This design was run with modified .lib files in place of the original ASAP7 PDK's. Gate delays, capacitances and power were changed (see the excerpt below), so these are not the results of the original ASAP7. The PDK's .lef, .gds and wire RC files are unchanged.

File: src/rtl/input_bank_if.sv
// LSU load/store bus of the input bank: the LSU drives requests (master), input_bank answers (slave).
interface input_bank_if;
    logic        i_lsu_rden;
    logic        i_lsu_wren;
    logic [31:0] i_lsu_addr;
    logic [31:0] i_st_data;
    logic [2:0]  funct3;
    logic        input_buf_en;
    logic [31:0] o_ld_data;

    modport master (
        output i_lsu_rden, i_lsu_wren, i_lsu_addr, i_st_data, funct3, input_buf_en,
        input  o_ld_data
    );

    modport slave (
        input  i_lsu_rden, i_lsu_wren, i_lsu_addr, i_st_data, funct3, input_buf_en,
        output o_ld_data
    );
endinterface

File: src/rtl/input_bank.sv
// Memory-mapped switch/button input bank for the LSU: synchronised switches, debounced buttons,
// sticky W1C press flags and a press counter. Define INPUT_BANK_IRQ_EN for IRQ_MASK and o_irq.
module input_bank #(
    parameter int SW_WIDTH        = 32,
    parameter int NUM_BTN         = 4,
    parameter int DEBOUNCE_CYCLES = 16
) (
    input  logic                i_clk,
    input  logic                i_rst_n,
    input_bank_if.slave         bus,
    input  logic [SW_WIDTH-1:0] i_io_sw,
    input  logic [NUM_BTN-1:0]  i_io_btn
`ifdef INPUT_BANK_IRQ_EN
    ,
    output logic                o_irq
`endif
);
    localparam int CNT_W = (DEBOUNCE_CYCLES > 1) ? $clog2(DEBOUNCE_CYCLES) : 1;
    localparam logic [CNT_W-1:0] CNT_LAST = CNT_W'(DEBOUNCE_CYCLES - 1);

    localparam logic [2:0] W_SW       = 3'd0;
    localparam logic [2:0] W_BTN_LVL  = 3'd4;
    localparam logic [2:0] W_BTN_EVT  = 3'd5;
    localparam logic [2:0] W_EVT_CNT  = 3'd6;
    localparam logic [2:0] W_IRQ_MASK = 3'd7;

    function automatic logic [15:0] count_ones(input logic [NUM_BTN-1:0] v);
        logic [15:0] n;
        n = '0;
        for (int i = 0; i < NUM_BTN; i++) n = n + 16'(v[i]);
        return n;
    endfunction

    function automatic logic [3:0] store_lanes(input logic [2:0] f3, input logic [1:0] off);
        case (f3)
            3'd0:    store_lanes = 4'b0001 << off;
            3'd1:    store_lanes = off[1] ? 4'b1100 : 4'b0011;
            3'd2:    store_lanes = 4'b1111;
            default: store_lanes = 4'b0000;
        endcase
    endfunction

    function automatic logic [31:0] load_extract(input logic [31:0] word, input logic [2:0] f3,
                                                 input logic [1:0] off);
        logic        [7:0]  b;
        logic        [15:0] h;
        logic signed [7:0]  sb;
        logic signed [15:0] sh;
        logic signed [31:0] sx;
        b  = word[{off, 3'b000} +: 8];
        h  = off[1] ? word[31:16] : word[15:0];
        sb = b;
        sh = h;
        case (f3)
            3'd0:    begin sx = sb; load_extract = sx; end
            3'd1:    begin sx = sh; load_extract = sx; end
            3'd2:    load_extract = word;
            3'd4:    load_extract = {24'd0, b};
            3'd5:    load_extract = {16'd0, h};
            default: load_extract = '0;
        endcase
    endfunction

    logic [SW_WIDTH-1:0]                sw_p0, sw_p1;
    logic [NUM_BTN-1:0]                 btn_p0, btn_p1;
    logic [NUM_BTN-1:0]                 btn_lvl, btn_lvl_nxt, btn_rise;
    logic [NUM_BTN-1:0][CNT_W-1:0]      db_cnt, db_cnt_nxt;
    logic [NUM_BTN-1:0]                 btn_evt, btn_evt_nxt, evt_clr;
    logic [15:0]                        evt_cnt, evt_cnt_nxt, rise_cnt;
    logic                               st_en, cnt_clr;
    logic [3:0]                         lanes;
    logic [2:0]                         wsel;
    logic [31:0]                        rd_word, mask_word;

    assign wsel  = bus.i_lsu_addr[4:2];
    assign st_en = bus.input_buf_en & bus.i_lsu_wren & i_rst_n;
    assign lanes = st_en ? store_lanes(bus.funct3, bus.i_lsu_addr[1:0]) : 4'b0000;

    // Debounce: a level is accepted after DEBOUNCE_CYCLES consecutive differing samples.
    always_comb begin
        btn_lvl_nxt = btn_lvl;
        db_cnt_nxt  = '0;
        for (int i = 0; i < NUM_BTN; i++) begin
            if (btn_p1[i] != btn_lvl[i]) begin
                if (db_cnt[i] == CNT_LAST) btn_lvl_nxt[i] = btn_p1[i];
                else                       db_cnt_nxt[i]  = db_cnt[i] + 1'b1;
            end
        end
    end

    assign btn_rise = btn_lvl_nxt & ~btn_lvl;
    assign rise_cnt = count_ones(btn_rise);

    // New presses are OR-ed in after the W1C so a same-cycle set survives the clear.
    assign evt_clr     = (wsel == W_BTN_EVT && lanes[0]) ? bus.i_st_data[NUM_BTN-1:0] : '0;
    assign btn_evt_nxt = (btn_evt & ~evt_clr) | btn_rise;
    assign cnt_clr     = (wsel == W_EVT_CNT) && (lanes[0] || lanes[1]);
    assign evt_cnt_nxt = cnt_clr ? rise_cnt : evt_cnt + rise_cnt;

    // Stage boundary: pins -> _p0 -> _p1 synchronisers, then debounced state.
    always_ff @(posedge i_clk or negedge i_rst_n) begin
        if (!i_rst_n) begin
            sw_p0   <= '0;
            sw_p1   <= '0;
            btn_p0  <= '0;
            btn_p1  <= '0;
            btn_lvl <= '0;
            db_cnt  <= '0;
            btn_evt <= '0;
            evt_cnt <= '0;
        end else begin
            sw_p0   <= i_io_sw;
            sw_p1   <= sw_p0;
            btn_p0  <= i_io_btn;
            btn_p1  <= btn_p0;
            btn_lvl <= btn_lvl_nxt;
            db_cnt  <= db_cnt_nxt;
            btn_evt <= btn_evt_nxt;
            evt_cnt <= evt_cnt_nxt;
        end
    end

`ifdef INPUT_BANK_IRQ_EN
    logic [NUM_BTN-1:0] irq_mask;

    always_ff @(posedge i_clk or negedge i_rst_n) begin
        if (!i_rst_n) begin
            irq_mask <= '0;
            o_irq    <= 1'b0;
        end else begin
            if (wsel == W_IRQ_MASK && lanes[0]) irq_mask <= bus.i_st_data[NUM_BTN-1:0];
            o_irq <= |(btn_evt & irq_mask);
        end
    end

    assign mask_word = 32'(irq_mask);
`else
    assign mask_word = '0;
`endif

    always_comb begin
        rd_word = '0;
        case (wsel)
            W_SW:       rd_word = 32'(sw_p1);
            W_BTN_LVL:  rd_word = 32'(btn_lvl);
            W_BTN_EVT:  rd_word = 32'(btn_evt);
            W_EVT_CNT:  rd_word = 32'(evt_cnt);
            W_IRQ_MASK: rd_word = mask_word;
            default:    rd_word = '0;
        endcase
    end

    assign bus.o_ld_data = (bus.input_buf_en && bus.i_lsu_rden)
                         ? load_extract(rd_word, bus.funct3, bus.i_lsu_addr[1:0]) : '0;

    logic unused_bits;
    assign unused_bits = &{1'b0, bus.i_lsu_addr[31:5], bus.i_st_data[31:NUM_BTN], lanes[3:2]};
endmodule
File: src/flat_wrapper.sv
// flat-port wrapper written by rule: the top's interface ports become plain ports
module input_bank_flat 
#(
    parameter int SW_WIDTH        = 32,
    parameter int NUM_BTN         = 4,
    parameter int DEBOUNCE_CYCLES = 16
)
  (i_clk, i_rst_n, i_io_sw, i_io_btn, bus_i_lsu_rden, bus_i_lsu_wren, bus_i_lsu_addr, bus_i_st_data, bus_funct3, bus_input_buf_en, bus_o_ld_data);
  input_bank_if bus_i ();
  input  logic i_clk;
  input  logic i_rst_n;
  input  logic [SW_WIDTH-1:0] i_io_sw;
  input  logic [NUM_BTN-1:0] i_io_btn;
  input wire logic [$bits(bus_i.i_lsu_rden)-1:0] bus_i_lsu_rden;
  input wire logic [$bits(bus_i.i_lsu_wren)-1:0] bus_i_lsu_wren;
  input wire logic [$bits(bus_i.i_lsu_addr)-1:0] bus_i_lsu_addr;
  input wire logic [$bits(bus_i.i_st_data)-1:0] bus_i_st_data;
  input wire logic [$bits(bus_i.funct3)-1:0] bus_funct3;
  input wire logic [$bits(bus_i.input_buf_en)-1:0] bus_input_buf_en;
  output wire logic [$bits(bus_i.o_ld_data)-1:0] bus_o_ld_data;
  assign bus_i.i_lsu_rden = bus_i_lsu_rden;
  assign bus_i.i_lsu_wren = bus_i_lsu_wren;
  assign bus_i.i_lsu_addr = bus_i_lsu_addr;
  assign bus_i.i_st_data = bus_i_st_data;
  assign bus_i.funct3 = bus_funct3;
  assign bus_i.input_buf_en = bus_input_buf_en;
  assign bus_o_ld_data = bus_i.o_ld_data;
  input_bank #(.SW_WIDTH(SW_WIDTH), .NUM_BTN(NUM_BTN), .DEBOUNCE_CYCLES(DEBOUNCE_CYCLES)) u_core (.i_clk(i_clk), .i_rst_n(i_rst_n), .bus(bus_i), .i_io_sw(i_io_sw), .i_io_btn(i_io_btn));
endmodule
File: config.mk
export PLATFORM = asap7
export DESIGN_NAME = input_bank_flat
export DESIGN_NICKNAME = d
export VERILOG_FILES = /design/src/rtl/input_bank_if.sv /design/src/rtl/input_bank.sv /design/src/flat_wrapper.sv
export SDC_FILE = /design/constraint.sdc
export NUM_CORES = 1
export LEC_CHECK = 0
export ABC_AREA = 1
export BUFFER_PORTS_ARGS = -buffer_cell BUFx2_ASAP7_75t_R
export CORE_ASPECT_RATIO = 0.5
export CORE_MARGIN = 1.2
export CORE_UTILIZATION = 24
export CORNER = WC
export DETAILED_ROUTE_END_ITERATION = 12
export PLACE_DENSITY = 0.44
export SETUP_SLACK_MARGIN = 2.0
export SLEW_MARGIN = 25
export SYNTH_ARGS = -nofsm -noshare
export SYNTH_HDL_FRONTEND = slang
export SYNTH_SLANG_ARGS = --single-unit
export WC_NLDM_LIB_FILES = /design/modified/asap7sc7p5t_AO_RVT_SS_nldm_211120.lib /design/modified/asap7sc7p5t_INVBUF_RVT_SS_nldm_220122.lib /design/modified/asap7sc7p5t_OA_RVT_SS_nldm_211120.lib /design/modified/asap7sc7p5t_SIMPLE_RVT_SS_nldm_211120.lib /design/modified/asap7sc7p5t_SEQ_RVT_SS_nldm_220123.lib
File: constraint.sdc
# times in ps, capacitances in fF
create_clock -name i_clk -period 850 [get_ports i_clk]
set_input_delay 85 -clock i_clk [delete_from_list [all_inputs] [get_ports i_clk]]
set_output_delay 85 -clock i_clk [all_outputs]
set_load 2 [all_outputs]
File: asap7_excerpts/config.mk
# Some lines of asap7/config.mk
# The design's config.mk overrides what is set with ?=.
export DONT_USE_CELLS          = *x1p*_ASAP7* *xp*_ASAP7*
export DONT_USE_CELLS          += SDF* ICG*
export IO_PLACER_H             ?= M4
export IO_PLACER_V             ?= M5
export MIN_ROUTING_LAYER       ?= M2
export MIN_CLK_ROUTING_LAYER   ?= M4
export MAX_ROUTING_LAYER       ?= M7
File: asap7_excerpts/tech.lef
# Some lines of asap7/lef/asap7_tech_1x_201209.lef
LAYER M1
  TYPE ROUTING ;
  DIRECTION VERTICAL ;
  PITCH 0.036 ;
  WIDTH 0.018 ;
END M1
LAYER M2
  TYPE ROUTING ;
  DIRECTION HORIZONTAL ;
  WIDTH 0.018 ;
  PITCH 0.045 0.036 ;
END M2
LAYER M3
  TYPE ROUTING ;
  DIRECTION VERTICAL ;
  PITCH 0.036 ;
  WIDTH 0.018 ;
END M3
LAYER M4
  TYPE ROUTING ;
  DIRECTION HORIZONTAL ;
  PITCH 0.048 ;
  WIDTH 0.024 ;
END M4
LAYER M5
  TYPE ROUTING ;
  DIRECTION VERTICAL ;
  PITCH 0.048 ;
  WIDTH 0.024 ;
END M5
LAYER M6
  TYPE ROUTING ;
  DIRECTION HORIZONTAL ;
  PITCH 0.064 ;
  WIDTH 0.032 ;
END M6
LAYER M7
  TYPE ROUTING ;
  DIRECTION VERTICAL ;
  PITCH 0.064 ;
  WIDTH 0.032 ;
  TYPE ROUTING ;
  DIRECTION VERTICAL ;
END M7
# Some lines of asap7/lef/asap7sc7p5t_28_R_1x_220121a.lef
SITE asap7sc7p5t
  CLASS CORE ;
  SIZE 0.054 BY 0.270 ;
END asap7sc7p5t
File: asap7_excerpts/setRC.tcl
# Some lines of asap7/setRC.tcl
# Resistance in kohm and capacitance in fF, per um of wire. Final timing uses extracted values instead.
set_layer_rc -layer M2 -resistance 4.62311E-02 -capacitance 1.84542E-01
set_layer_rc -layer M3 -resistance 3.63251E-02 -capacitance 1.53955E-01
set_layer_rc -layer M4 -resistance 2.03083E-02 -capacitance 1.89434E-01
set_layer_rc -layer M5 -resistance 1.93005E-02 -capacitance 1.71593E-01
set_layer_rc -layer M6 -resistance 1.18619E-02 -capacitance 1.76146E-01
set_layer_rc -layer M7 -resistance 1.25311E-02 -capacitance 1.47030E-01
set_wire_rc -signal -resistance 3.23151E-02 -capacitance 1.73323E-01
set_wire_rc -clock -resistance 5.13971E-02 -capacitance 1.44549E-01
File: asap7_excerpts/modified/cells.lib
/* modified .lib (not the original values) */
/* Excerpt of the modified library that the flow read. It holds, for a selection of cell families,
   the type with the most instances after synthesis (run 1). Some cells of the worst setup path
   after synthesis (run 1) are included. Delay tables are given for some arcs of that path, cut to
   the rows and columns near its slews and loads. Of an arc's conditions, only those that set its
   delay on the path are kept. Further tables are examples, with their first few index points only.
   All files have the units and conditions of the first. Other cells, attributes and tables are
   omitted. */
/* /design/modified/asap7sc7p5t_AO_RVT_SS_nldm_211120.lib (modified) */
library (asap7sc7p5t_AO_RVT_SS_nldm_211120) {
  delay_model : table_lookup;
  capacitive_load_unit (1,ff);
  leakage_power_unit : "1pW";
  time_unit : "1ps";
  voltage_unit : "1V";
  nom_voltage : 0.63;
  lu_table_template (delay_template_7x7_x1) {
    variable_1 : input_net_transition;
    variable_2 : total_output_net_capacitance;
  }
  power_lut_template (power_template_7x7_x1) {
    variable_1 : input_transition_time;
    variable_2 : total_output_net_capacitance;
  }
  cell (AO21x1_ASAP7_75t_R) {
    area : 0.08748;
    pin (Y) {
      direction : output;
      function : "(A1 * A2) + (B)";
      timing () {
        related_pin : "A1";
        timing_sense : positive_unate;
        timing_type : combinational;
        cell_fall (delay_template_7x7_x1) {
          index_1 ("20, 40, 80");
          index_2 ("0.72, 1.44, 2.88");
          values ( \
            "38.3647, 43.5796, 52.5525", \
            "45.131, 50.3785, 59.3609", \
            "55.1504, 60.6353, 69.8487" \
          );
        }
      }
    }
    pin (A1) {
      direction : input;
      capacitance : 0.509361;
    }
    pin (A2) {
      direction : input;
      capacitance : 0.522969;
    }
    pin (B) {
      direction : input;
      capacitance : 0.52385;
    }
  }
  cell (AOI21x1_ASAP7_75t_R) {
    area : 0.11664;
    leakage_power () {
      value : 3762.24;
    }
    pin (Y) {
      direction : output;
      function : "(!A1 * !B) + (!A2 * !B)";
      internal_power () {
        related_pin : "B";
        when : "(!A1 * !A2)";
        rise_power (power_template_7x7_x1) {
          index_1 ("5, 10");
          index_2 ("0.36, 0.72");
          values ( \
            "0.208678, 0.211233", \
            "0.205082, 0.206437" \
          );
        }
      }
    }
    pin (A1) {
      direction : input;
      capacitance : 1.01916;
    }
    pin (A2) {
      direction : input;
      capacitance : 0.876498;
    }
    pin (B) {
      direction : input;
      capacitance : 1.05569;
    }
  }
}
/* /design/modified/asap7sc7p5t_INVBUF_RVT_SS_nldm_220122.lib (modified) */
library (asap7sc7p5t_INVBUF_RVT_SS_nldm_211120) {
  lu_table_template (delay_template_7x7_x1) {
    variable_1 : input_net_transition;
    variable_2 : total_output_net_capacitance;
  }
  power_lut_template (power_template_7x7_x1) {
    variable_1 : input_transition_time;
    variable_2 : total_output_net_capacitance;
  }
  cell (BUFx2_ASAP7_75t_R) {
    area : 0.0729;
    leakage_power () {
      value : 2017.91;
    }
    pin (Y) {
      direction : output;
      function : "A";
      timing () {
        related_pin : "A";
        timing_sense : positive_unate;
        timing_type : combinational;
        cell_rise (delay_template_7x7_x1) {
          index_1 ("5, 10");
          index_2 ("1.44, 2.88");
          values ( \
            "21.2342, 25.8432", \
            "22.8847, 27.5143" \
          );
        }
      }
    }
    pin (A) {
      direction : input;
      capacitance : 0.511565;
    }
  }
  cell (INVx1_ASAP7_75t_R) {
    area : 0.04374;
    leakage_power () {
      value : 707.158;
    }
    pin (Y) {
      direction : output;
      function : "!A";
      timing () {
        related_pin : "A";
        timing_sense : negative_unate;
        timing_type : combinational;
        cell_fall (delay_template_7x7_x1) {
          index_1 ("80, 160");
          index_2 ("2.88, 5.76, 11.52");
          values ( \
            "70.8848, 98.7638, 143.868", \
            "96.7488, 136.322, 192.87" \
          );
        }
      }
      internal_power () {
        related_pin : "A";
        rise_power (power_template_7x7_x1) {
          index_1 ("5, 10, 20");
          index_2 ("0.72, 1.44");
          values ( \
            "0.0767027, 0.0778868", \
            "0.0745101, 0.0761978", \
            "0.0719977, 0.0731646" \
          );
        }
      }
    }
    pin (A) {
      direction : input;
      capacitance : 0.844998;
    }
  }
}
/* /design/modified/asap7sc7p5t_OA_RVT_SS_nldm_211120.lib (modified) */
library (asap7sc7p5t_OA_RVT_SS_nldm_211120) {
  lu_table_template (delay_template_7x7_x1) {
    variable_1 : input_net_transition;
    variable_2 : total_output_net_capacitance;
  }
  cell (OA21x2_ASAP7_75t_R) {
    area : 0.10206;
    leakage_power () {
      value : 2845.08;
    }
    pin (Y) {
      direction : output;
      function : "(A1 * B) + (A2 * B)";
      timing () {
        related_pin : "A1";
        timing_sense : positive_unate;
        timing_type : combinational;
        cell_fall (delay_template_7x7_x1) {
          index_1 ("80, 160, 320");
          index_2 ("1.44, 2.88");
          values ( \
            "69.0888, 76.443", \
            "83.9779, 91.498", \
            "103.543, 112.016" \
          );
        }
      }
    }
    pin (A1) {
      direction : input;
      capacitance : 0.687427;
    }
    pin (A2) {
      direction : input;
      capacitance : 0.727518;
    }
    pin (B) {
      direction : input;
      capacitance : 0.712355;
    }
  }
}
/* /design/modified/asap7sc7p5t_SIMPLE_RVT_SS_nldm_211120.lib (modified) */
library (asap7sc7p5t_SIMPLE_RVT_SS_nldm_211120) {
  lu_table_template (delay_template_7x7_x1) {
    variable_1 : input_net_transition;
    variable_2 : total_output_net_capacitance;
  }
  cell (AND3x1_ASAP7_75t_R) {
    area : 0.08748;
    leakage_power () {
      value : 2608.49;
    }
    pin (Y) {
      direction : output;
      function : "(A * B * C)";
      timing () {
        related_pin : "A";
        timing_sense : positive_unate;
        timing_type : combinational;
        cell_rise (delay_template_7x7_x1) {
          index_1 ("5, 10");
          index_2 ("0.72, 1.44");
          values ( \
            "48.8681, 57.758", \
            "50.7127, 59.5502" \
          );
        }
      }
    }
    pin (A) {
      direction : input;
      capacitance : 0.757162;
    }
    pin (B) {
      direction : input;
      capacitance : 0.705364;
    }
    pin (C) {
      direction : input;
      capacitance : 0.704273;
    }
  }
  cell (FAx1_ASAP7_75t_R) {
    area : 0.20412;
    leakage_power () {
      value : 2931.55;
    }
    pin (CON) {
      direction : output;
      function : "(!A * !B) + (!A * !CI) + (!B * !CI)";
      timing () {
        related_pin : "B";
        timing_sense : negative_unate;
        timing_type : combinational;
        when : "(!A * CI)";
        cell_rise (delay_template_7x7_x1) {
          index_1 ("40, 80, 160");
          index_2 ("0.72, 1.44, 2.88");
          values ( \
            "52.8241, 65.0683, 88.9724", \
            "67.1739, 81.1863, 105.037", \
            "86.1966, 104.826, 135.337" \
          );
        }
      }
    }
    pin (SN) {
      direction : output;
      function : "(A * B * !CI) + (A * !B * CI) + (!A * B * CI) + (!A * !B * !CI)";
    }
    pin (A) {
      direction : input;
      capacitance : 2.20266;
    }
    pin (B) {
      direction : input;
      capacitance : 2.4101;
    }
    pin (CI) {
      direction : input;
      capacitance : 1.82889;
    }
  }
  cell (NAND2x1_ASAP7_75t_R) {
    area : 0.08748;
    leakage_power () {
      value : 1723.63;
    }
    pin (Y) {
      direction : output;
      function : "(!A) + (!B)";
    }
    pin (A) {
      direction : input;
      capacitance : 0.971144;
    }
    pin (B) {
      direction : input;
      capacitance : 0.970666;
    }
  }
  cell (NAND3x2_ASAP7_75t_R) {
    area : 0.2916;
    pin (Y) {
      direction : output;
      function : "(!A) + (!B) + (!C)";
      timing () {
        related_pin : "C";
        timing_sense : negative_unate;
        timing_type : combinational;
        cell_rise (delay_template_7x7_x1) {
          index_1 ("40, 80");
          index_2 ("5.76, 11.52, 23.04");
          values ( \
            "62.4026, 86.9739, 134.904", \
            "81.982, 106.803, 154.948" \
          );
        }
      }
    }
    pin (A) {
      direction : input;
      capacitance : 2.5906;
    }
    pin (B) {
      direction : input;
      capacitance : 2.52973;
    }
    pin (C) {
      direction : input;
      capacitance : 2.31658;
    }
  }
  cell (NOR2x1_ASAP7_75t_R) {
    area : 0.08748;
    leakage_power () {
      value : 1311.95;
    }
    pin (Y) {
      direction : output;
      function : "(!A * !B)";
      timing () {
        related_pin : "A";
        timing_sense : negative_unate;
        timing_type : combinational;
        cell_fall (delay_template_7x7_x1) {
          index_1 ("80, 160");
          index_2 ("1.44, 2.88, 5.76");
          values ( \
            "52.8778, 66.907, 89.1101", \
            "73.4518, 93.1846, 123.315" \
          );
        }
      }
    }
    pin (A) {
      direction : input;
      capacitance : 1.06243;
    }
    pin (B) {
      direction : input;
      capacitance : 1.07989;
    }
  }
  cell (OR3x1_ASAP7_75t_R) {
    area : 0.08748;
    leakage_power () {
      value : 1357.97;
    }
    pin (Y) {
      direction : output;
      function : "(A) + (B) + (C)";
      timing () {
        related_pin : "A";
        timing_sense : positive_unate;
        timing_type : combinational;
        cell_rise (delay_template_7x7_x1) {
          index_1 ("5, 10, 20");
          index_2 ("0.72, 1.44, 2.88");
          values ( \
            "21.5609, 27.023, 37.4896", \
            "23.5155, 29.0045, 39.5204", \
            "27.4136, 32.8735, 43.2699" \
          );
        }
      }
    }
    pin (A) {
      direction : input;
      capacitance : 0.587622;
    }
    pin (B) {
      direction : input;
      capacitance : 0.546666;
    }
    pin (C) {
      direction : input;
      capacitance : 0.547224;
    }
  }
  cell (TIEHIx1_ASAP7_75t_R) {
    area : 0.04374;
    leakage_power () {
      value : 1.55736;
    }
    pin (H) {
      direction : output;
      function : "1";
    }
  }
  cell (XNOR2x2_ASAP7_75t_R) {
    area : 0.16038;
    leakage_power () {
      value : 5444.73;
    }
    pin (Y) {
      direction : output;
      function : "(A * B) + (!A * !B)";
      timing () {
        related_pin : "A";
        timing_sense : positive_unate;
        timing_type : combinational;
        when : "B";
        cell_rise (delay_template_7x7_x1) {
          index_1 ("5, 10");
          index_2 ("1.44, 2.88");
          values ( \
            "33.5149, 39.7001", \
            "34.9058, 41.0932" \
          );
        }
      }
    }
    pin (A) {
      direction : input;
      capacitance : 1.00143;
    }
    pin (B) {
      direction : input;
      capacitance : 0.953258;
    }
  }
}
/* /design/modified/asap7sc7p5t_SEQ_RVT_SS_nldm_220123.lib (modified) */
library (asap7sc7p5t_SEQ_RVT_SS_nldm_220123) {
  lu_table_template (delay_template_7x7) {
    variable_1 : input_net_transition;
    variable_2 : total_output_net_capacitance;
  }
  power_lut_template (passive_power_template_7x1) {
    variable_1 : input_transition_time;
  }
  cell (DFFASRHQNx1_ASAP7_75t_R) {
    area : 0.37908;
    leakage_power () {
      value : 5365.88;
    }
    pin (QN) {
      direction : output;
      function : "IQN";
      timing () {
        related_pin : "CLK";
        timing_sense : non_unate;
        timing_type : rising_edge;
        cell_fall (delay_template_7x7) {
          index_1 ("5, 10, 20");
          index_2 ("1.44, 2.88");
          values ( \
            "78.0376, 90.3878", \
            "79.6499, 92.0025", \
            "82.8498, 95.2067" \
          );
        }
      }
    }
    pin (CLK) {
      direction : input;
      capacitance : 0.546817;
      internal_power () {
        when : "(!D * !RESETN * !SETN * !QN)";
        rise_power (passive_power_template_7x1) {
          index_1 ("5, 10");
          values ( \
            "0.214391, 0.212803" \
          );
        }
      }
    }
    pin (D) {
      direction : input;
      capacitance : 0.665042;
    }
    pin (RESETN) {
      direction : input;
      capacitance : 0.887072;
    }
    pin (SETN) {
      direction : input;
      capacitance : 1.29328;
    }
    ff (IQN,IQNN) {
      clear : "!SETN";
      clocked_on : "CLK";
      next_state : "!D";
      preset : "!RESETN";
    }
  }
}
(results with the modified .lib)
* Word level (Yosys, flattened, before mapping) *
Index checks and enable logic that the tools add are counted.

operators by class
  add/subtract/negate cells = 8
  equality and inequality tests = 15
  shift operators = 2
  muxes and demuxes = 25
  bitwise gates (word level) = 7
  reductions and logical operators = 6

operator list
  operator                                        count
  one-hot mux 32 bit (5 select lines)             1
  one-hot mux 32 bit (4 select lines)             1
  2-to-1 mux 4 bit                                9
  adder 16 x 1 -> 16 bit                          2
  2-to-1 mux 16 bit                               2
  2-to-1 mux 32 bit                               1
  indexed part select 32 x 6 -> 8 bit             1
  adder 16 bit                                    1
  adder 4 x 1 -> 4 bit (second input constant)    4
  == test 4 bit (second input constant)           4
  == test 3 bit (second input constant)           5
  AND 4 bit                                       2
  2-to-1 mux 1 bit                                8
  inverter 4 bit                                  2
  zero test 3 bit                                 2
  one-hot mux 2 bit (3 select lines)              1
  2-to-1 mux 2 bit                                2
  != test 1 bit                                   4
  bitwise OR 4 bit                                1
  == test 3 x 1 -> 1 bit (second input constant)  1
  == test 3 x 2 -> 1 bit (second input constant)  1
  logical AND 1 bit                               3
  adder 1 x 1 -> 2 bit                            1
  AND 1 bit                                       2
  2 further kinds                                 2

storage, ports and cells
  flip-flop bits (word level) = 112
  input bits = 108

* Longest topological paths before layout *
Gate-level depths: netlist (run 1).

  depth after elaboration = 9
  gate-level depth with buffers = 13

* Worst setup path before layout (run 1) *
Ideal clock, no wire load.

  kind = register to register
  start point = register u_core.btn_lvl[2]
  end point = register u_core.evt_cnt[6]
  setup time = 34.9 ps
  data arrival time = 883.0 ps
  slack = -67.8 ps
  cell stages (with the launch flop) = 12
  clock period less this slack = 917.8 ps
  cells stage by stage = DFFASRHQNx1 > INVx1 > NOR2x1 > NAND3x2 > INVx1 > FAx1 > NOR2x1 > FAx1 > NOR2x1 > OA21x2 > AO21x1 > AOI21x1

on the way
  longest elaborated chain between the ends = 7
  elaborated cells between the ends (all ways) = 9

RTL lines
  item                                                      RTL line                            text
  start, declared                                           input_bank.sv:66                    logic [NUM_BTN-1:0] btn_lvl, btn_lvl_nxt, btn_rise;
  start signal, assigned                                    input_bank.sv:116                   btn_lvl <= btn_lvl_nxt;
  2-to-1 mux 1 bit / != test 1 bit (equally long branches)  input_bank.sv:85, input_bank.sv:84
  2-to-1 mux 1 bit                                          input_bank.sv:84                    if (btn_p1[i] != btn_lvl[i]) begin
  AND 4 bit *                                               input_bank.sv:91                    assign btn_rise = btn_lvl_nxt & ~btn_lvl;
  adder 16 x 1 -> 16 bit * (2 in a row)                     input_bank.sv:30                    for (int i = 0; i < NUM_BTN; i++) n = n + 16'(v[i]);
  adder 16 bit                                              input_bank.sv:98                    assign evt_cnt_nxt = cnt_clr ? rise_cnt : evt_cnt + rise_cnt;
  2-to-1 mux 16 bit *                                       input_bank.sv:98
  net u_core.evt_cnt_nxt[6]                                 input_bank.sv:69                    logic [15:0] evt_cnt, evt_cnt_nxt, rise_cnt;
  end signal, assigned                                      input_bank.sv:119                   evt_cnt <= evt_cnt_nxt;
  end, declared                                             input_bank.sv:69

The timed path passes the listed nets; every way through them passes the cells marked *.

* Worst setup path in the final report (run 1) *
  start point = input bus_i_lsu_addr[4]
  end point = output bus_o_ld_data[4]

on the way
  longest elaborated chain between the ends = 5
  elaborated cells between the ends (all ways) = 9

RTL lines
  item                                                                             RTL line                            text
  start, declared                                                                  flat_wrapper.sv:16                  input wire logic [$bits(bus_i.i_lsu_addr)-1:0] bus_i_lsu_addr;
  == test 3 bit / zero test 3 bit (equally long branches)                          input_bank.sv:143                   case (wsel)
  one-hot mux 32 bit (4 select lines) *                                            input_bank.sv:143
  indexed part select 32 x 6 -> 8 bit / 2-to-1 mux 16 bit (equally long branches)  input_bank.sv:50, input_bank.sv:51
  one-hot mux 32 bit (5 select lines) *                                            input_bank.sv:54                    case (f3)
  2-to-1 mux 32 bit *                                                              input_bank.sv:154                   ? load_extract(rd_word, bus.funct3, bus.i_lsu_addr[1:0]) : '0;
  end, declared                                                                    flat_wrapper.sv:20                  output wire logic [$bits(bus_i.o_ld_data)-1:0] bus_o_ld_data;

Mark *: on every way between the ends. The rest lies on a longest branch, timed or not.

* Cells and area after synthesis (run 1), for the excerpt's cell types *
cells by type
  cell type         count  total area (µm²)
  INVx1             118    5.161
  DFFASRHQNx1       112    42.457
  AOI21x1           45     5.249
  NOR2x1            35     3.062
  AO21x1            32     2.799
  NAND2x1           29     2.537
  AND3x1            26     2.274
  OA21x2            21     2.143
  OR3x1             19     1.662
  BUFx2             16     1.166
  XNOR2x2           6      0.962
  FAx1              2      0.408
  NAND3x2           1      0.292
  TIEHIx1           1      0.044
  other types (28)  98     12.437
  all cells         561    82.654

* Worst setup path after synthesis (run 1), arc by arc *
Ideal clock, no wire load.

launch
  kind = register to register
  launch clock arrival = 0.0 ps

arcs
  cell type    timing arc  edge in and out  input transition (ps)  fanout  load (fF)  arc delay (ps)  arrival at the output (ps)
  DFFASRHQNx1  CLK->QN     rise->fall       0.0                    2       1.85       79.9            79.9
  INVx1        A->Y        fall->rise       42.8                   3       1.97       50.3            130.2
  NOR2x1       B->Y        rise->fall       62.2                   1       2.21       49.3            179.6
  NAND3x2      C->Y        fall->rise       52.6                   5       5.86       69.0            248.5
  INVx1        A->Y        rise->fall       87.3                   2       3.14       75.8            324.4
  FAx1         A->SN       fall->rise       82.2                   2       2.03       137.4           461.8
  NOR2x1       A->Y        rise->fall       151.6                  3       4.16       103.5           565.3
  FAx1         B->CON      fall->rise       108.5                  2       2.00       99.8            665.1
  NOR2x1       A->Y        rise->fall       134.1                  3       2.93       85.2            750.3
  OA21x2       A1->Y       fall->fall       87.6                   2       1.00       68.3            818.6
  AO21x1       A1->Y       fall->fall       23.6                   1       1.05       42.0            860.6
  AOI21x1      B->Y        fall->rise       22.6                   1       0.67       22.3            882.9

at the end point
  data arrival time = 882.9 ps
  required time = 815.1 ps
  slack = -67.8 ps

(results with the modified .lib)
==> out/summary.txt, run 1 <==
RUN STATUS
-------------------------------------------------------------------------------------------
Status .......................................................................    completed

CLOCK TREE
-------------------------------------------------------------------------------------------
Number of CTS-inserted buffers ...............................................            9
Clock root buffer master ..................................................... BUFx8_ASAP7_75t_R
TritonCTS clock tree .........................................................        built
Maximum level of the CTS H-tree ..............................................            3
Clock Pin Slew Worst Setup and Hold Paths ....................................        32 ps
Total clock sinks ............................................................          112
Number of buffers on the longest clock path ..................................            2
Worst skew pair latency ......................................................        75 ps

STA
-------------------------------------------------------------------------------------------
Time the final worst path needs with I/O delays and setup ....................     820.7 ps
Setup TNS after final layout .................................................         0 ps
Share of the cycle needed by the critical path after routing .................       0.9656
Pins over their slew limit ...................................................            0
Number of hold violations in the final report ................................            0
Timing-limited maximum frequency .............................................     1218 MHz
Final Skew ...................................................................     6.192 ps
Actual slew at the worst max-slew pin ........................................     211.2 ps
RSZ-0062 raised after global routing .........................................           no
Relative slew margins ........................................................       0.3402
Number of failing setup endpoints in the final timing report .................            0

WORST SETUP PATH
-------------------------------------------------------------------------------------------
Endpoint kind of the worst setup timing path .................................   output pin
Category of the worst setup path launch point ................................   input port
Data required time at the worst endpoint .....................................       765 ps
Signal arrival time at the worst endpoint ....................................       736 ps
Crit-path max FO .............................................................           20
CP Class .....................................................................    in -> out

FLOORPLANNING
-------------------------------------------------------------------------------------------
Die area .....................................................................  444.6 sq um
Die width .................................................................... 28.64 microns
Starting density of the core .................................................       0.2435
Std-Cell Rows ................................................................           48
Total core area ..............................................................  339.4 sq um
Ports placed on the boundary .................................................          140
Die span in y ................................................................ 15.52 microns

POWER AND IR DROP
-------------------------------------------------------------------------------------------
Pwr dens ..................................................................... 2464 mW/mm^2
Portion of total power attributed to sequential cells ........................        0.450
Overall power after layout ...................................................     247.5 uW
Switching share of total power ...............................................       0.3484
Share of power burned in the clock network ...................................        0.373
Worst ir drop on vdd .........................................................     840.4 uV
Leakage ......................................................................     1.342 uW
Logic pwr share ..............................................................        0.177
Internal power summed over all cells .........................................     159.9 uW
Switch Pwr ...................................................................     86.25 uW

ROUTING
-------------------------------------------------------------------------------------------
Via count of the routed design ...............................................        5,674
Average wire length per cell after detail routing ............................ 2.116 microns
# DRC ........................................................................            0
First-pass iteration count of the detailed router ............................            4
Antenna Nets Post-Route ......................................................            0
Via density per instance .....................................................        6.283
Post-Route WL ................................................................     1.911 mm
Number of design-rule violations left by the first detailed-router iteration .          114

RUN
-------------------------------------------------------------------------------------------
Max-capacitance violation count ..............................................            0

PLACE
-------------------------------------------------------------------------------------------
Post-DP HPWL .................................................................     1.481 mm
Total of buffers placed on input and output ports ............................           84
Global placer's final weighted congestion ....................................       0.5506

GRT
-------------------------------------------------------------------------------------------
Global-route wire length before repair .......................................     2.928 mm
Largest net degree at the start of global routing ............................           60
Global router's overall resource usage .......................................      0.05319
Number of global-route vias before repair ....................................        5,394
Grt total ovfl ...............................................................            0

LOGIC SYNTHESIS
-------------------------------------------------------------------------------------------
Number of synthesized register bits ..........................................          112
Sequential-to-total area share from yosys stat ...............................       0.5137
Cell Area, Synth .............................................................  82.65 sq um
Yosys warning count ..........................................................            1
Share of synthesized flip-flops with an asynchronous set or reset ............        1.000
Top-count cell post-synth .................................................... INVx1_ASAP7_75t_R
Top cells by instance count after synthesis .................................. 118 x INVx1_ASAP7_75t_R, 112 x DFFASRHQNx1_ASAP7_75t_R, 45 x AOI21x1_ASAP7_75t_R
Area share of the largest cell type after synthesis ..........................       0.5137
Cells after synthesis ........................................................          561
Ranking of synthesized cells by area ......................................... DFFASRHQNx1_ASAP7_75t_R 51%, AOI21x1_ASAP7_75t_R 6.4%, INVx1_ASAP7_75t_R 6.2%
Syn Area/Cell ................................................................ 0.1473 sq um
Count of cell types in the netlist ...........................................           42
Flip-flop cell with the highest count after synthesis ........................ DFFASRHQNx1_ASAP7_75t_R
Synth area leader ............................................................ DFFASRHQNx1_ASAP7_75t_R

LAYOUT
-------------------------------------------------------------------------------------------
Fraction of final layout cells sized beyond drive strength 1 .................       0.2596
Relative area change from synthesis to final layout ..........................       21.52%
Number of nets in the layout .................................................          887
Utilization of the core after routing ........................................       0.2959
Ant diodes ...................................................................            0
Layout filler cell count .....................................................        1,656

WORST HOLD PATH
-------------------------------------------------------------------------------------------
Path class of the lowest-slack min-delay path ................................    in -> reg

-- state kept, by name, indices dropped and copies added (netlist names) --
register,cells
u_core.db_cnt,16
u_core.btn_lvl,4
u_core.sw_p1,32
u_core.btn_p1,4
u_core.btn_p0,4
u_core.btn_evt,4
u_core.sw_p0,32
u_core.evt_cnt,16
-- power groups by stage --
stage | Sequential (uW) | Clock [uW] | Combinational [uW]
CTS | 111 | 95.0 | 43.5
floorplan | 113 | 0 | 31.6
detailed placement | 114 | 0 | 43.4
global route | 112 | 98.7 | 46.4
finish | 111 | 92.3 | 43.9
global placement | 114 | 0 | 43.1
-- layout by cell type, fill, tap and decap left out, types with 5 or more instances in the layout --
cell	n
BUFx8_ASAP7_75t_R	9
NOR2x1_ASAP7_75t_R	34
AND3x1_ASAP7_75t_R	26
AOI22x1_ASAP7_75t_R	11
INVx1_ASAP7_75t_R	116
AO32x1_ASAP7_75t_R	19
BUFx2_ASAP7_75t_R	108
NOR2x2_ASAP7_75t_R	7
TIEHIx1_ASAP7_75t_R	112
AOI21x1_ASAP7_75t_R	45
NAND2x1_ASAP7_75t_R	29
XNOR2x2_ASAP7_75t_R	6
OR3x1_ASAP7_75t_R	19
OA21x2_ASAP7_75t_R	21
XOR2x2_ASAP7_75t_R	5
DFFASRHQNx1_ASAP7_75t_R	112
AO21x1_ASAP7_75t_R	32
AND2x2_ASAP7_75t_R	15
-- through the flow --
stage / instance area, sq um / worst slack, ps / std cells / hold WS (ps)
2_1_floorplan: 87.52 / -27.54 / 672 / 60.42
3_3_place_gp: 97.18 / -50.88 / 879 / 72.77
3_5_place_dp: 97.19 / -63.82 / 879 / 73.34
4_1_cts: 99.63 / 26.26 / 897 / 4.353
5_1_grt: 100.4 / 4.828 / 903 / 0.6528
6_report: 100.4 / 29.26 / 903 / 7.703
-- worst max-delay path, stage by stage --
cell and delay (ps):
BUFx2_ASAP7_75t_R 33, INVx1_ASAP7_75t_R 81, AND2x2_ASAP7_75t_R 99, INVx2_ASAP7_75t_R 31, BUFx2_ASAP7_75t_R 79, NOR2x1_ASAP7_75t_R 78, AO32x1_ASAP7_75t_R 75, AO21x1_ASAP7_75t_R 44
AO21x1_ASAP7_75t_R 45, AND2x2_ASAP7_75t_R 50, BUFx2_ASAP7_75t_R 31
-- logic make-up (layout without fill, tap and decap cells) --
| kind of cell | Yosys count | after routing | share of synthesized area |
|---|---|---|---|
| AOI/OAI and AO/OA | 143 | 143 | 0.1940 |
| DFF | 112 | 112 | 0.5137 |
| xor gates and xnor gates | 11 | 11 | 0.02134 |
| adders and majority gates | 2 | 2 | 0.004939 |
| other | 1 | 112 | 0.0005292 |
| and+or+nand+nor | 153 | 153 | 0.1815 |
| buffers and inverters | 139 | 249 | 0.08397 |
-- cell type report --
type                       count  area (sq um)  area share
inverter                     121         5.424     0.05400
tie                          112         4.899     0.04877
timing repair buffer         112         8.573     0.08535
clock inverter                 6        0.5686    0.005661
clock buffer                  10         1.720     0.01713
tap                          121         3.528     0.03513
sequential                   112         42.46      0.4227
multi-input combinational    309         33.27      0.3313
-- final timing paths --
kind	depth (start not counted)	endpoint	start	slack [ps]
min reg2reg	1	u_core.sw_p1[12]$_DFF_PN0_	u_core.sw_p0[12]$_DFF_PN0_	68
max	11	bus_o_ld_data[4]	bus_i_lsu_addr[4]	29
min	1	u_core.sw_p0[21]$_DFF_PN0_	i_io_sw[21]	8
min in group asynchronous	1	u_core.evt_cnt[14]$_DFF_PN0_	i_rst_n	17
max reg2reg	12	u_core.evt_cnt[14]$_DFF_PN0_	u_core.db_cnt[7]$_DFF_PN0_	58
max in group asynchronous	2	u_core.db_cnt[15]$_DFF_PN0_	i_rst_n	673
-- metal layers --
layer,global-route usage,routed length (microns),up-vias
M1,-,-,2133
M2,0.1110,741,3179
M3,0.1104,958,263
M4,0.01842,111,96
M5,0.01918,97,3
M6,0,1,0
M7,0,0,-
-- timing repair --
item,4_1_cts,5_1_grt
gates resized for setup,0,1
endpoints found under the hold margin,0,1
endpoints found under the setup margin,13,9
hold buffers,0,1
pin swaps,1,3
setup buffers,2,4
(Power assumes the default switching activity.)
==> inputs of run 2 (changes only) <==
--- a/config.mk
+++ b/config.mk
@@ -6,14 +6,14 @@
 export NUM_CORES = 1
 export LEC_CHECK = 0
 export ABC_AREA = 1
-export BUFFER_PORTS_ARGS = -buffer_cell BUFx2_ASAP7_75t_R
+export BUFFER_PORTS_ARGS = -buffer_cell BUFx4_ASAP7_75t_R
 export CORE_ASPECT_RATIO = 0.5
 export CORE_MARGIN = 1.2
 export CORE_UTILIZATION = 24
 export CORNER = WC
 export DETAILED_ROUTE_END_ITERATION = 12
 export PLACE_DENSITY = 0.44
-export SETUP_SLACK_MARGIN = 2.0
+export SETUP_SLACK_MARGIN = 15.0
 export SLEW_MARGIN = 25
 export SYNTH_ARGS = -nofsm -noshare
 export SYNTH_HDL_FRONTEND = slang
(results with the modified .lib)
==> run 2 against run 1 <==
Effect of this change: fmax is 2.4% higher; clock power is essentially flat; non-clock buffer count increased by 6; worst setup slack gained 19 ps; largest cell class unchanged; register-to-register slack lost 9 ps; combinational power is 7.1% higher; final cell count grew 0.66%; total power grew 1.2%; critical path type is now reg -> reg; clock skew is 0.66 ps lower.
==> out/summary.txt, run 2 (same netlist as run 1, synthesis figures left out) <==
CLOCK TREE
-------------------------------------------------------------------------------------------
Clock root buffer master ..................................................... BUFx8_ASAP7_75t_R
Clock Pin Slew Worst Setup and Hold Paths ....................................        28 ps   -4 ps
Hold Buf Count CTS ...........................................................            0   unchanged
Worst skew pair latency ......................................................        73 ps   about the same
Number of buffers on the longest clock path ..................................            2   unchanged
TritonCTS clock tree .........................................................        built
Total clock sinks ............................................................          112   unchanged
Number of CTS-inserted buffers ...............................................            9   unchanged
Maximum level of the CTS H-tree ..............................................            3   unchanged

STA
-------------------------------------------------------------------------------------------
Final Skew ...................................................................     5.531 ps   -0.6611 ps
Worst hold margin ............................................................     12.39 ps   +4.686 ps
Relative slew margins ........................................................       0.3849   +0.04471
Actual slew at the worst max-slew pin ........................................     196.8 ps   -14.31 ps
RSZ-0062 raised after global routing .........................................           no
Timing-limited maximum frequency .............................................     1247 MHz   +2.4%
Time the final worst path needs with I/O delays and setup ....................     801.6 ps   -19.10 ps
Pins over their slew limit ...................................................            0   unchanged
Number of failing setup endpoints in the final timing report .................            0   unchanged
Number of hold violations in the final report ................................            0   unchanged
Share of the cycle needed by the critical path after routing .................       0.9431   -0.02247

LAYOUT
-------------------------------------------------------------------------------------------
Fraction of final layout cells sized beyond drive strength 1 .................       0.2665   +0.006907
Leading cell type in the layout, fill and taps excluded ...................... INVx1_ASAP7_75t_R
Commonest cells after routing, fill and taps aside ........................... 114 x INVx1_ASAP7_75t_R, 112 x DFFASRHQNx1_ASAP7_75t_R, 112 x TIEHIx1_ASAP7_75t_R
Relative area change from synthesis to final layout ..........................       25.31%
Ant diodes ...................................................................            0   unchanged
Top flop regs ................................................................ u_core.sw_p0 (32), u_core.sw_p1 (32)
Layout filler cell count .....................................................        1,677   +1.3%
Number of nets in the layout .................................................          893   +0.68%
Final instance count without filler cells ....................................          909   +0.66%

PLACE
-------------------------------------------------------------------------------------------
Placed Instances .............................................................          877   -0.23%
Post-DP HPWL .................................................................     1.517 mm   +2.4%
Total of buffers placed on input and output ports ............................           84   unchanged
Global placer's final weighted congestion ....................................       0.5584   +1.4%

RUN
-------------------------------------------------------------------------------------------
Max-capacitance violation count ..............................................            0   unchanged

ROUTING
-------------------------------------------------------------------------------------------
Detailed-routed wire length on M4 ............................................  103 microns   -7.2%
Antenna Nets Post-Route ......................................................            0   unchanged
# DRC ........................................................................            0   unchanged
Average wire length per cell after detail routing ............................ 2.127 microns   +0.48%
M3 layer wire length in the routed design ....................................  982 microns   +2.5%
Via density per instance .....................................................        6.193   -1.4%
First-pass iteration count of the detailed router ............................            4   unchanged
Wl on M2 .....................................................................  756 microns   +2.0%
Via count of the routed design ...............................................        5,629   -0.79%
Post-Route WL ................................................................     1.933 mm   +1.2%
Number of design-rule violations left by the first detailed-router iteration .          110   -3.5%

WORST SETUP PATH
-------------------------------------------------------------------------------------------
Worst-case reg-to-reg path depth .............................................           13   +1
Crit-path max FO .............................................................            4   -80%
Endpoint kind of the worst setup timing path .................................         flop
CP Class .....................................................................   reg -> reg
Signal arrival time at the worst endpoint ....................................       840 ps   +104 ps
Category of the worst setup path launch point ................................         flop
Data required time at the worst endpoint .....................................       888 ps   +123 ps

POWER AND IR DROP
-------------------------------------------------------------------------------------------
Switching share of total power ...............................................       0.3227   -0.02572
Portion of total power attributed to sequential cells ........................        0.445   -0.005
Worst ir drop on vdd .........................................................     995.5 uV   +18%
Switch Pwr ...................................................................     80.85 uW   -6.3%
Share of power burned in the clock network ...................................        0.368   -0.005
Pwr dens ..................................................................... 2419 mW/mm^2   -1.9%
Leakage ......................................................................     1.465 uW   +9.2%
Internal power summed over all cells .........................................     168.2 uW   +5.2%
Logic pwr share ..............................................................        0.187   +0.010

FLOORPLANNING
-------------------------------------------------------------------------------------------
Ports placed on the boundary .................................................          140   unchanged
Die width .................................................................... 28.64 microns   unchanged
Die area .....................................................................  444.6 sq um   unchanged
Starting density of the core .................................................       0.2435   unchanged
Total core area ..............................................................  339.4 sq um   unchanged
Die span in y ................................................................ 15.52 microns   unchanged
Std-Cell Rows ................................................................           48   unchanged

WORST HOLD PATH
-------------------------------------------------------------------------------------------
Path class of the lowest-slack min-delay path ................................  in -> async

GRT
-------------------------------------------------------------------------------------------
Grt total ovfl ...............................................................            0   unchanged
M4 demand-to-capacity share in global routing ................................      0.01997   +0.001543
GR M2 Demand/Resource ........................................................       0.1151   +0.004107
Busiest metal layer after global routing .....................................           M2
Largest net degree at the start of global routing ............................           68   +13%
Number of global-route vias before repair ....................................        5,252   -2.6%
Global router's overall resource usage .......................................      0.05367   +0.0004791
Global-route wire length before repair .......................................     2.934 mm   +0.20%
M3 track utilization from global routing .....................................       0.1079   -0.002479

RUN STATUS
-------------------------------------------------------------------------------------------
Status .......................................................................    completed

[run 2: cell types whose count changed in the layout (fill, tap and decap cells not counted), moves of 2 or more]
cell / previous run / this run
BUFx4_ASAP7_75t_R: 0 / 85
BUFx2_ASAP7_75t_R: 108 / 28
INVx2_ASAP7_75t_R: 4 / 7
INVx4_ASAP7_75t_R: 4 / 1
BUFx3_ASAP7_75t_R: 0 / 2
INVx1_ASAP7_75t_R: 116 / 114
INVx3_ASAP7_75t_R: 0 / 2
INVx6_ASAP7_75t_R: 2 / 0
[run 2: repair_timing]
item                                    4_1_cts  5_1_grt
pin swaps                                     8        6
gates resized for setup                       0        2
endpoints found under the setup margin        9       11
setup buffers                                 7        7
[run 2: per-stage QoR]
step	util	setup WS (ps)	TNS [ps]	total power (uW)	cell area [sq um]
6_report	0.3052	48.36	0	250.5	103.6
5_1_grt	0.3052	17.59	0	260.7	103.6
2_1_floorplan	-	-27.54	-135.0	144.4	87.52
4_1_cts	0.3017	16.27	0	252.9	102.4
3_5_place_dp	0.2930	-18.84	-53.74	159.7	99.45
3_3_place_gp	0.2930	-11.89	-16.95	159.5	99.45
[run 2: power groups by stage]
stage / sequential [uW] / combinational (uW) / clock (uW)
3_3_place_gp: 114 / 45.8 / 0
3_5_place_dp: 114 / 46.0 / 0
6_report: 111 / 47.0 / 92.2
2_1_floorplan: 113 / 31.6 / 0
4_1_cts: 112 / 46.2 / 95.2
5_1_grt: 112 / 49.7 / 99.0
[run 2: layout make-up]
cell class	instances	area, sq um	share of cell area
flip-flops and latches	112	42.46	0.4099
multi-input cells	309	33.21	0.3207
repair buffers	118	11.71	0.1130
inverters	121	5.438	0.05251
tie cells	112	4.899	0.04730
well taps	121	3.528	0.03407
clock buffers	12	2.041	0.01971
clock inverters	4	0.2916	0.002815
[run 2: worst paths after layout]
check | from | endpoint | slack (ps)
worst max-delay path | u_core.db_cnt[0]$_DFF_PN0_ | u_core.evt_cnt[10]$_DFF_PN0_ | 48
worst max register to register | u_core.db_cnt[0]$_DFF_PN0_ | u_core.evt_cnt[10]$_DFF_PN0_ | 48
min in group i_clk | i_io_sw[13] | u_core.sw_p0[13]$_DFF_PN0_ | 19
worst min register to register | u_core.sw_p0[28]$_DFF_PN0_ | u_core.sw_p1[28]$_DFF_PN0_ | 70
worst min-delay path | i_rst_n | u_core.db_cnt[2]$_DFF_PN0_ | 12
max in group asynchronous | i_rst_n | u_core.sw_p1[19]$_DFF_PN0_ | 657
[run 2: routing by layer]
| layer | vias to the layer above | share of wire |
|---|---|---|
| M7 | - | 0 |
| M6 | 0 | 0 |
| M1 | 2145 | - |
| M2 | 3174 | 0.39 |
| M5 | 0 | 0.047 |
| M3 | 215 | 0.51 |
| M4 | 95 | 0.053 |
[run 2: critical path: stages (launching register included)]
cell                     delay, ps
DFFASRHQNx1_ASAP7_75t_R         98
NOR2x2_ASAP7_75t_R              47
NAND2x2_ASAP7_75t_R             52
NOR2x2_ASAP7_75t_R              40
XOR2x2_ASAP7_75t_R              71
FAx1_ASAP7_75t_R                76
BUFx2_ASAP7_75t_R               42
NOR2x1_ASAP7_75t_R              47
FAx1_ASAP7_75t_R                91
NOR2x1_ASAP7_75t_R              45
BUFx3_ASAP7_75t_R               37
OA21x2_ASAP7_75t_R              52
AO21x1_ASAP7_75t_R              43
AOI21x1_ASAP7_75t_R             24
==> inputs of run 3 (changes only) <==
--- a/config.mk
+++ b/config.mk
@@ -5,14 +5,13 @@
 export SDC_FILE = /design/constraint.sdc
 export NUM_CORES = 1
 export LEC_CHECK = 0
-export ABC_AREA = 1
 export BUFFER_PORTS_ARGS = -buffer_cell BUFx4_ASAP7_75t_R
 export CORE_ASPECT_RATIO = 0.5
 export CORE_MARGIN = 1.2
-export CORE_UTILIZATION = 24
+export CORE_UTILIZATION = 50
 export CORNER = WC
 export DETAILED_ROUTE_END_ITERATION = 12
-export PLACE_DENSITY = 0.44
+export PLACE_DENSITY = 0.78
 export SETUP_SLACK_MARGIN = 15.0
 export SLEW_MARGIN = 25
 export SYNTH_ARGS = -nofsm -noshare
(results with the modified .lib)
==> run 3 against run 2 <==
Effect of this change: the run now ends with setup timing unresolved; global-route usage increased by 3.6 points; total power decreased by 16%; critical path depth unchanged; clock power decreased by 23%; via count decreased by 1.5%; die area decreased by 50%; sequential share of layout area increased by 1.3 points; core utilization increased by 38 points; first-iteration DRC count increased by 37%; largest cell class unchanged.
==> out/summary.txt, run 3 <==
RUN STATUS
-------------------------------------------------------------------------------------------
Status ....................................................................... finished with violations
Violations in the final reports .............................................. setup timing

LAYOUT
-------------------------------------------------------------------------------------------
Final Cell Area ..............................................................  100.4 sq um   -3.1%
Commonest cells after routing, fill and taps aside ........................... 112 x DFFASRHQNx1_ASAP7_75t_R, 112 x TIEHIx1_ASAP7_75t_R, 93 x BUFx2_ASAP7_75t_R
Relative area change from synthesis to final layout ..........................       30.91%
Fraction of final layout cells sized beyond drive strength 1 .................       0.4094   +0.1429
Number of nets in the layout .................................................          872   -2.4%
Ant diodes ...................................................................            0   unchanged
Layout filler cell count .....................................................          707   -58%
Top flop regs ................................................................ u_core.sw_p0 (32), u_core.sw_p1 (32)

STA
-------------------------------------------------------------------------------------------
Pins over their slew limit ...................................................            0   unchanged
RSZ-0062 raised after global routing .........................................          yes
Number of hold violations in the final report ................................            0   unchanged
Timing-limited maximum frequency .............................................     1048 MHz   -16%
Number of failing setup endpoints in the final timing report .................           13   +13
Time the final worst path needs with I/O delays and setup ....................     953.8 ps   +152.1 ps
Final Skew ...................................................................     8.795 ps   +3.264 ps
Relative slew margins ........................................................       0.3643   -0.02061
Least setup slack across all paths after layout ..............................    -103.8 ps   -152.1 ps
Actual slew at the worst max-slew pin ........................................     203.4 ps   +6.596 ps
Share of the cycle needed by the critical path after routing .................        1.122   +0.1790

WORST SETUP PATH
-------------------------------------------------------------------------------------------
Cell with the biggest individual delay on the critical path .................. FAx1_ASAP7_75t_R
Total buffers and inverters traversed by the critical path ...................            1   -1
Crit-path max FO .............................................................            3   -1
Category of the worst setup path launch point ................................         flop
CP cell instances ............................................................ OR4x1 > NOR3x1 > XNOR2x2 > FAx1 > OR2x2 > INVx2 > FAx1 > OR3x1 > OR5x1 > OA211x2 > OR5x1 > XOR2x2 > AND2x2
Worst-case reg-to-reg path depth .............................................           13   unchanged
Endpoint kind of the worst setup timing path .................................         flop
Slowest stage delay, CP ......................................................       107 ps   +9 ps
Slack of the worst reg-to-reg path ...........................................      -104 ps   -152 ps
Kind of cell adding the most delay to the critical path ...................... simple AND/OR/NAND/NOR gates
Total number of cells along the worst setup path .............................           13   unchanged
Data required time at the worst endpoint .....................................       914 ps   +26 ps
Signal arrival time at the worst endpoint ....................................      1018 ps   +178 ps
CP Class .....................................................................   reg -> reg

GRT
-------------------------------------------------------------------------------------------
Grt total ovfl ...............................................................            0   unchanged
Global-route wire length before repair .......................................     2.519 mm   -14%
Number of global-route vias before repair ....................................        5,090   -3.1%
Global router's overall resource usage .......................................      0.08970   +0.03603
Largest net degree at the start of global routing ............................           53   -22%

PLACE
-------------------------------------------------------------------------------------------
Total of buffers placed on input and output ports ............................           84   unchanged
Post-DP HPWL .................................................................     1.198 mm   -21%
Global placer's final weighted congestion ....................................       0.5850   +4.8%
Dpl cell area ................................................................  95.16 sq um   -4.3%

LOGIC SYNTHESIS
-------------------------------------------------------------------------------------------
Cell Area, Synth .............................................................  76.71 sq um   -7.2%
Yosys warning count ..........................................................            1   unchanged
Sequential-to-total area share from yosys stat ...............................       0.5535   +0.03984
Top-count cell post-synth .................................................... DFFASRHQNx1_ASAP7_75t_R
Count of cell types in the netlist ...........................................           33   -21%
Ranking of synthesized cells by area ......................................... DFFASRHQNx1_ASAP7_75t_R 55%, OR3x1_ASAP7_75t_R 4.6%, OAI21x1_ASAP7_75t_R 4.0%
Share of synthesized flip-flops with an asynchronous set or reset ............        1.000   unchanged
Syn Area/Cell ................................................................ 0.1622 sq um   +10%
Area share of the largest cell type after synthesis ..........................       0.5535   +0.03984
Number of synthesized register bits ..........................................          112   unchanged
Cells after synthesis ........................................................          473   -16%
Synth area leader ............................................................ DFFASRHQNx1_ASAP7_75t_R
Top cells by instance count after synthesis .................................. 112 x DFFASRHQNx1_ASAP7_75t_R, 59 x INVx1_ASAP7_75t_R, 40 x OR3x1_ASAP7_75t_R
Flip-flop cell with the highest count after synthesis ........................ DFFASRHQNx1_ASAP7_75t_R

WORST HOLD PATH
-------------------------------------------------------------------------------------------
Path class of the lowest-slack min-delay path ................................  in -> async

ROUTING
-------------------------------------------------------------------------------------------
Average wire length per cell after detail routing ............................ 1.905 microns   -10%
Post-Route WL ................................................................     1.579 mm   -18%
First-pass iteration count of the detailed router ............................            3   -1
Number of design-rule violations left by the first detailed-router iteration .          151   +37%
Detailed-routed wire length on M4 ............................................  188 microns   +83%
# DRC ........................................................................            0   unchanged
Wl on M2 .....................................................................  560 microns   -26%
Via count of the routed design ...............................................        5,542   -1.5%
M3 layer wire length in the routed design ....................................  773 microns   -21%
Antenna Nets Post-Route ......................................................            0   unchanged
Via density per instance .....................................................        6.685   +8.0%

RUN
-------------------------------------------------------------------------------------------
Max-capacitance violation count ..............................................            0   unchanged

POWER AND IR DROP
-------------------------------------------------------------------------------------------
Pwr dens ..................................................................... 2096 mW/mm^2   -13%
Worst ir drop on vdd .........................................................      1193 uV   +20%
Leakage ......................................................................     1.417 uW   -3.3%
Overall power after layout ...................................................     210.5 uW   -16%

FLOORPLANNING
-------------------------------------------------------------------------------------------
Std-Cell Rows ................................................................           31   -35%
Ports placed on the boundary .................................................          140   unchanged
Die span in y ................................................................ 11.16 microns   -28%
Die area .....................................................................  222.2 sq um   -50%
Starting density of the core .................................................       0.5254   +0.2819
Total core area ..............................................................  146.0 sq um   -57%
Die width .................................................................... 19.92 microns   -30%

CLOCK TREE
-------------------------------------------------------------------------------------------
Maximum level of the CTS H-tree ..............................................            3   unchanged
Clock root buffer master ..................................................... BUFx4_ASAP7_75t_R
Number of buffers on the longest clock path ..................................            2   unchanged
Total clock sinks ............................................................          112   unchanged
TritonCTS clock tree .........................................................        built
Clock Pin Slew Worst Setup and Hold Paths ....................................        49 ps   +21 ps
Worst skew pair latency ......................................................        91 ps   +17 ps
Number of CTS-inserted buffers ...............................................            9   unchanged

==> run 3: cell types whose count changed after synthesis, moves of 9 or more <==
cell                 previous run  this run
OAI21x1_ASAP7_75t_R             4        26
AOI22x1_ASAP7_75t_R            11         1
OA211x2_ASAP7_75t_R             2        11
NOR2x1_ASAP7_75t_R             35         7
AO21x1_ASAP7_75t_R             32        18
INVx1_ASAP7_75t_R             118        59
AO32x1_ASAP7_75t_R             19         0
OR3x1_ASAP7_75t_R              19        40
AOI21x1_ASAP7_75t_R            45        12
OA22x2_ASAP7_75t_R              0        12
AND3x1_ASAP7_75t_R             26        13
OR4x1_ASAP7_75t_R               1        14
==> run 3: cell type report <==
cell class              count  area, sq um  share of cell area
inverters                  61        2.770             0.02759
repair buffers            189        16.91              0.1684
multi-input cells         277        29.85              0.2972
clock inverters             7       0.8019            0.007986
flip-flops and latches    112        42.46              0.4228
well taps                  62        1.808             0.01801
clock buffers               9       0.9185            0.009148
tie cells                 112        4.899             0.04879
==> run 3: worst paths after layout <==
kind                                                  from                            to
worst max-delay path            u_core.db_cnt[2]$_DFF_PN0_  u_core.evt_cnt[10]$_DFF_PN0_
worst min-delay path                               i_rst_n    u_core.sw_p0[29]$_DFF_PN0_
worst max register to register  u_core.db_cnt[2]$_DFF_PN0_  u_core.evt_cnt[10]$_DFF_PN0_
worst min register to register  u_core.sw_p0[23]$_DFF_PN0_    u_core.sw_p1[23]$_DFF_PN0_
max in group asynchronous                          i_rst_n    u_core.btn_p1[1]$_DFF_PN0_
min in group i_clk                             i_io_btn[2]    u_core.btn_p0[2]$_DFF_PN0_
==> run 3: timing repair <==
action | 4_1_cts | 5_1_grt
hold buffers | 36 | 0
endpoints found under the hold margin | 36 | 0
setup buffers | 4 | 5
pin swaps | 19 | 14
endpoints found under the setup margin | 13 | 13
gates cloned | 1 | 0
gates resized for setup | 3 | 2
==> run 3: kinds of logic after synthesis <==
kind of cell,count (synthesis),share of synthesized area
adder cells (fa/ha/maj),2,0.005322
AO/OA/AOI/OAI,114,0.1747
flip-flops,112,0.5535
AND/OR/NAND/NOR,144,0.1726
XOR/XNOR,17,0.03554
other,1,0.0005702
buffers and inverters,83,0.05778
==> run 3: per-layer routing <==
layer	vias to the layer above	share of wire	track usage
M4	68	0.12	0.03353
M5	0	0.036	0.02341
M7	-	0	0
M3	373	0.49	0.1751
M2	3024	0.35	0.2085
M1	2077	-	-
M6	0	0	0
==> run 3: where the power goes <==
group | switching [uW] | internal [uW] | total (uW)
Sequential | 3.64 | 96.0 | 100
Combinational | 19.7 | 18.7 | 39.4
Clock | 50.0 | 21.0 | 71.1
Total | 73.4 | 136 | 210
==> run 3: per-stage QoR <==
stage	worst slack [ps]	instances	utilization	setup TNS, ps	hold WS (ps)
3_5_place_dp	-102.5	767	0.6519	-670.9	73.31
2_1_floorplan	-215.6	584	-	-1693	60.42
3_3_place_gp	-82.18	763	0.6473	-443.0	72.58
4_1_cts	-87.71	824	0.6850	-522.8	15.22
6_report	-103.8	829	0.6878	-867.4	14.34
5_1_grt	-134.3	829	0.6878	-1171	10.61
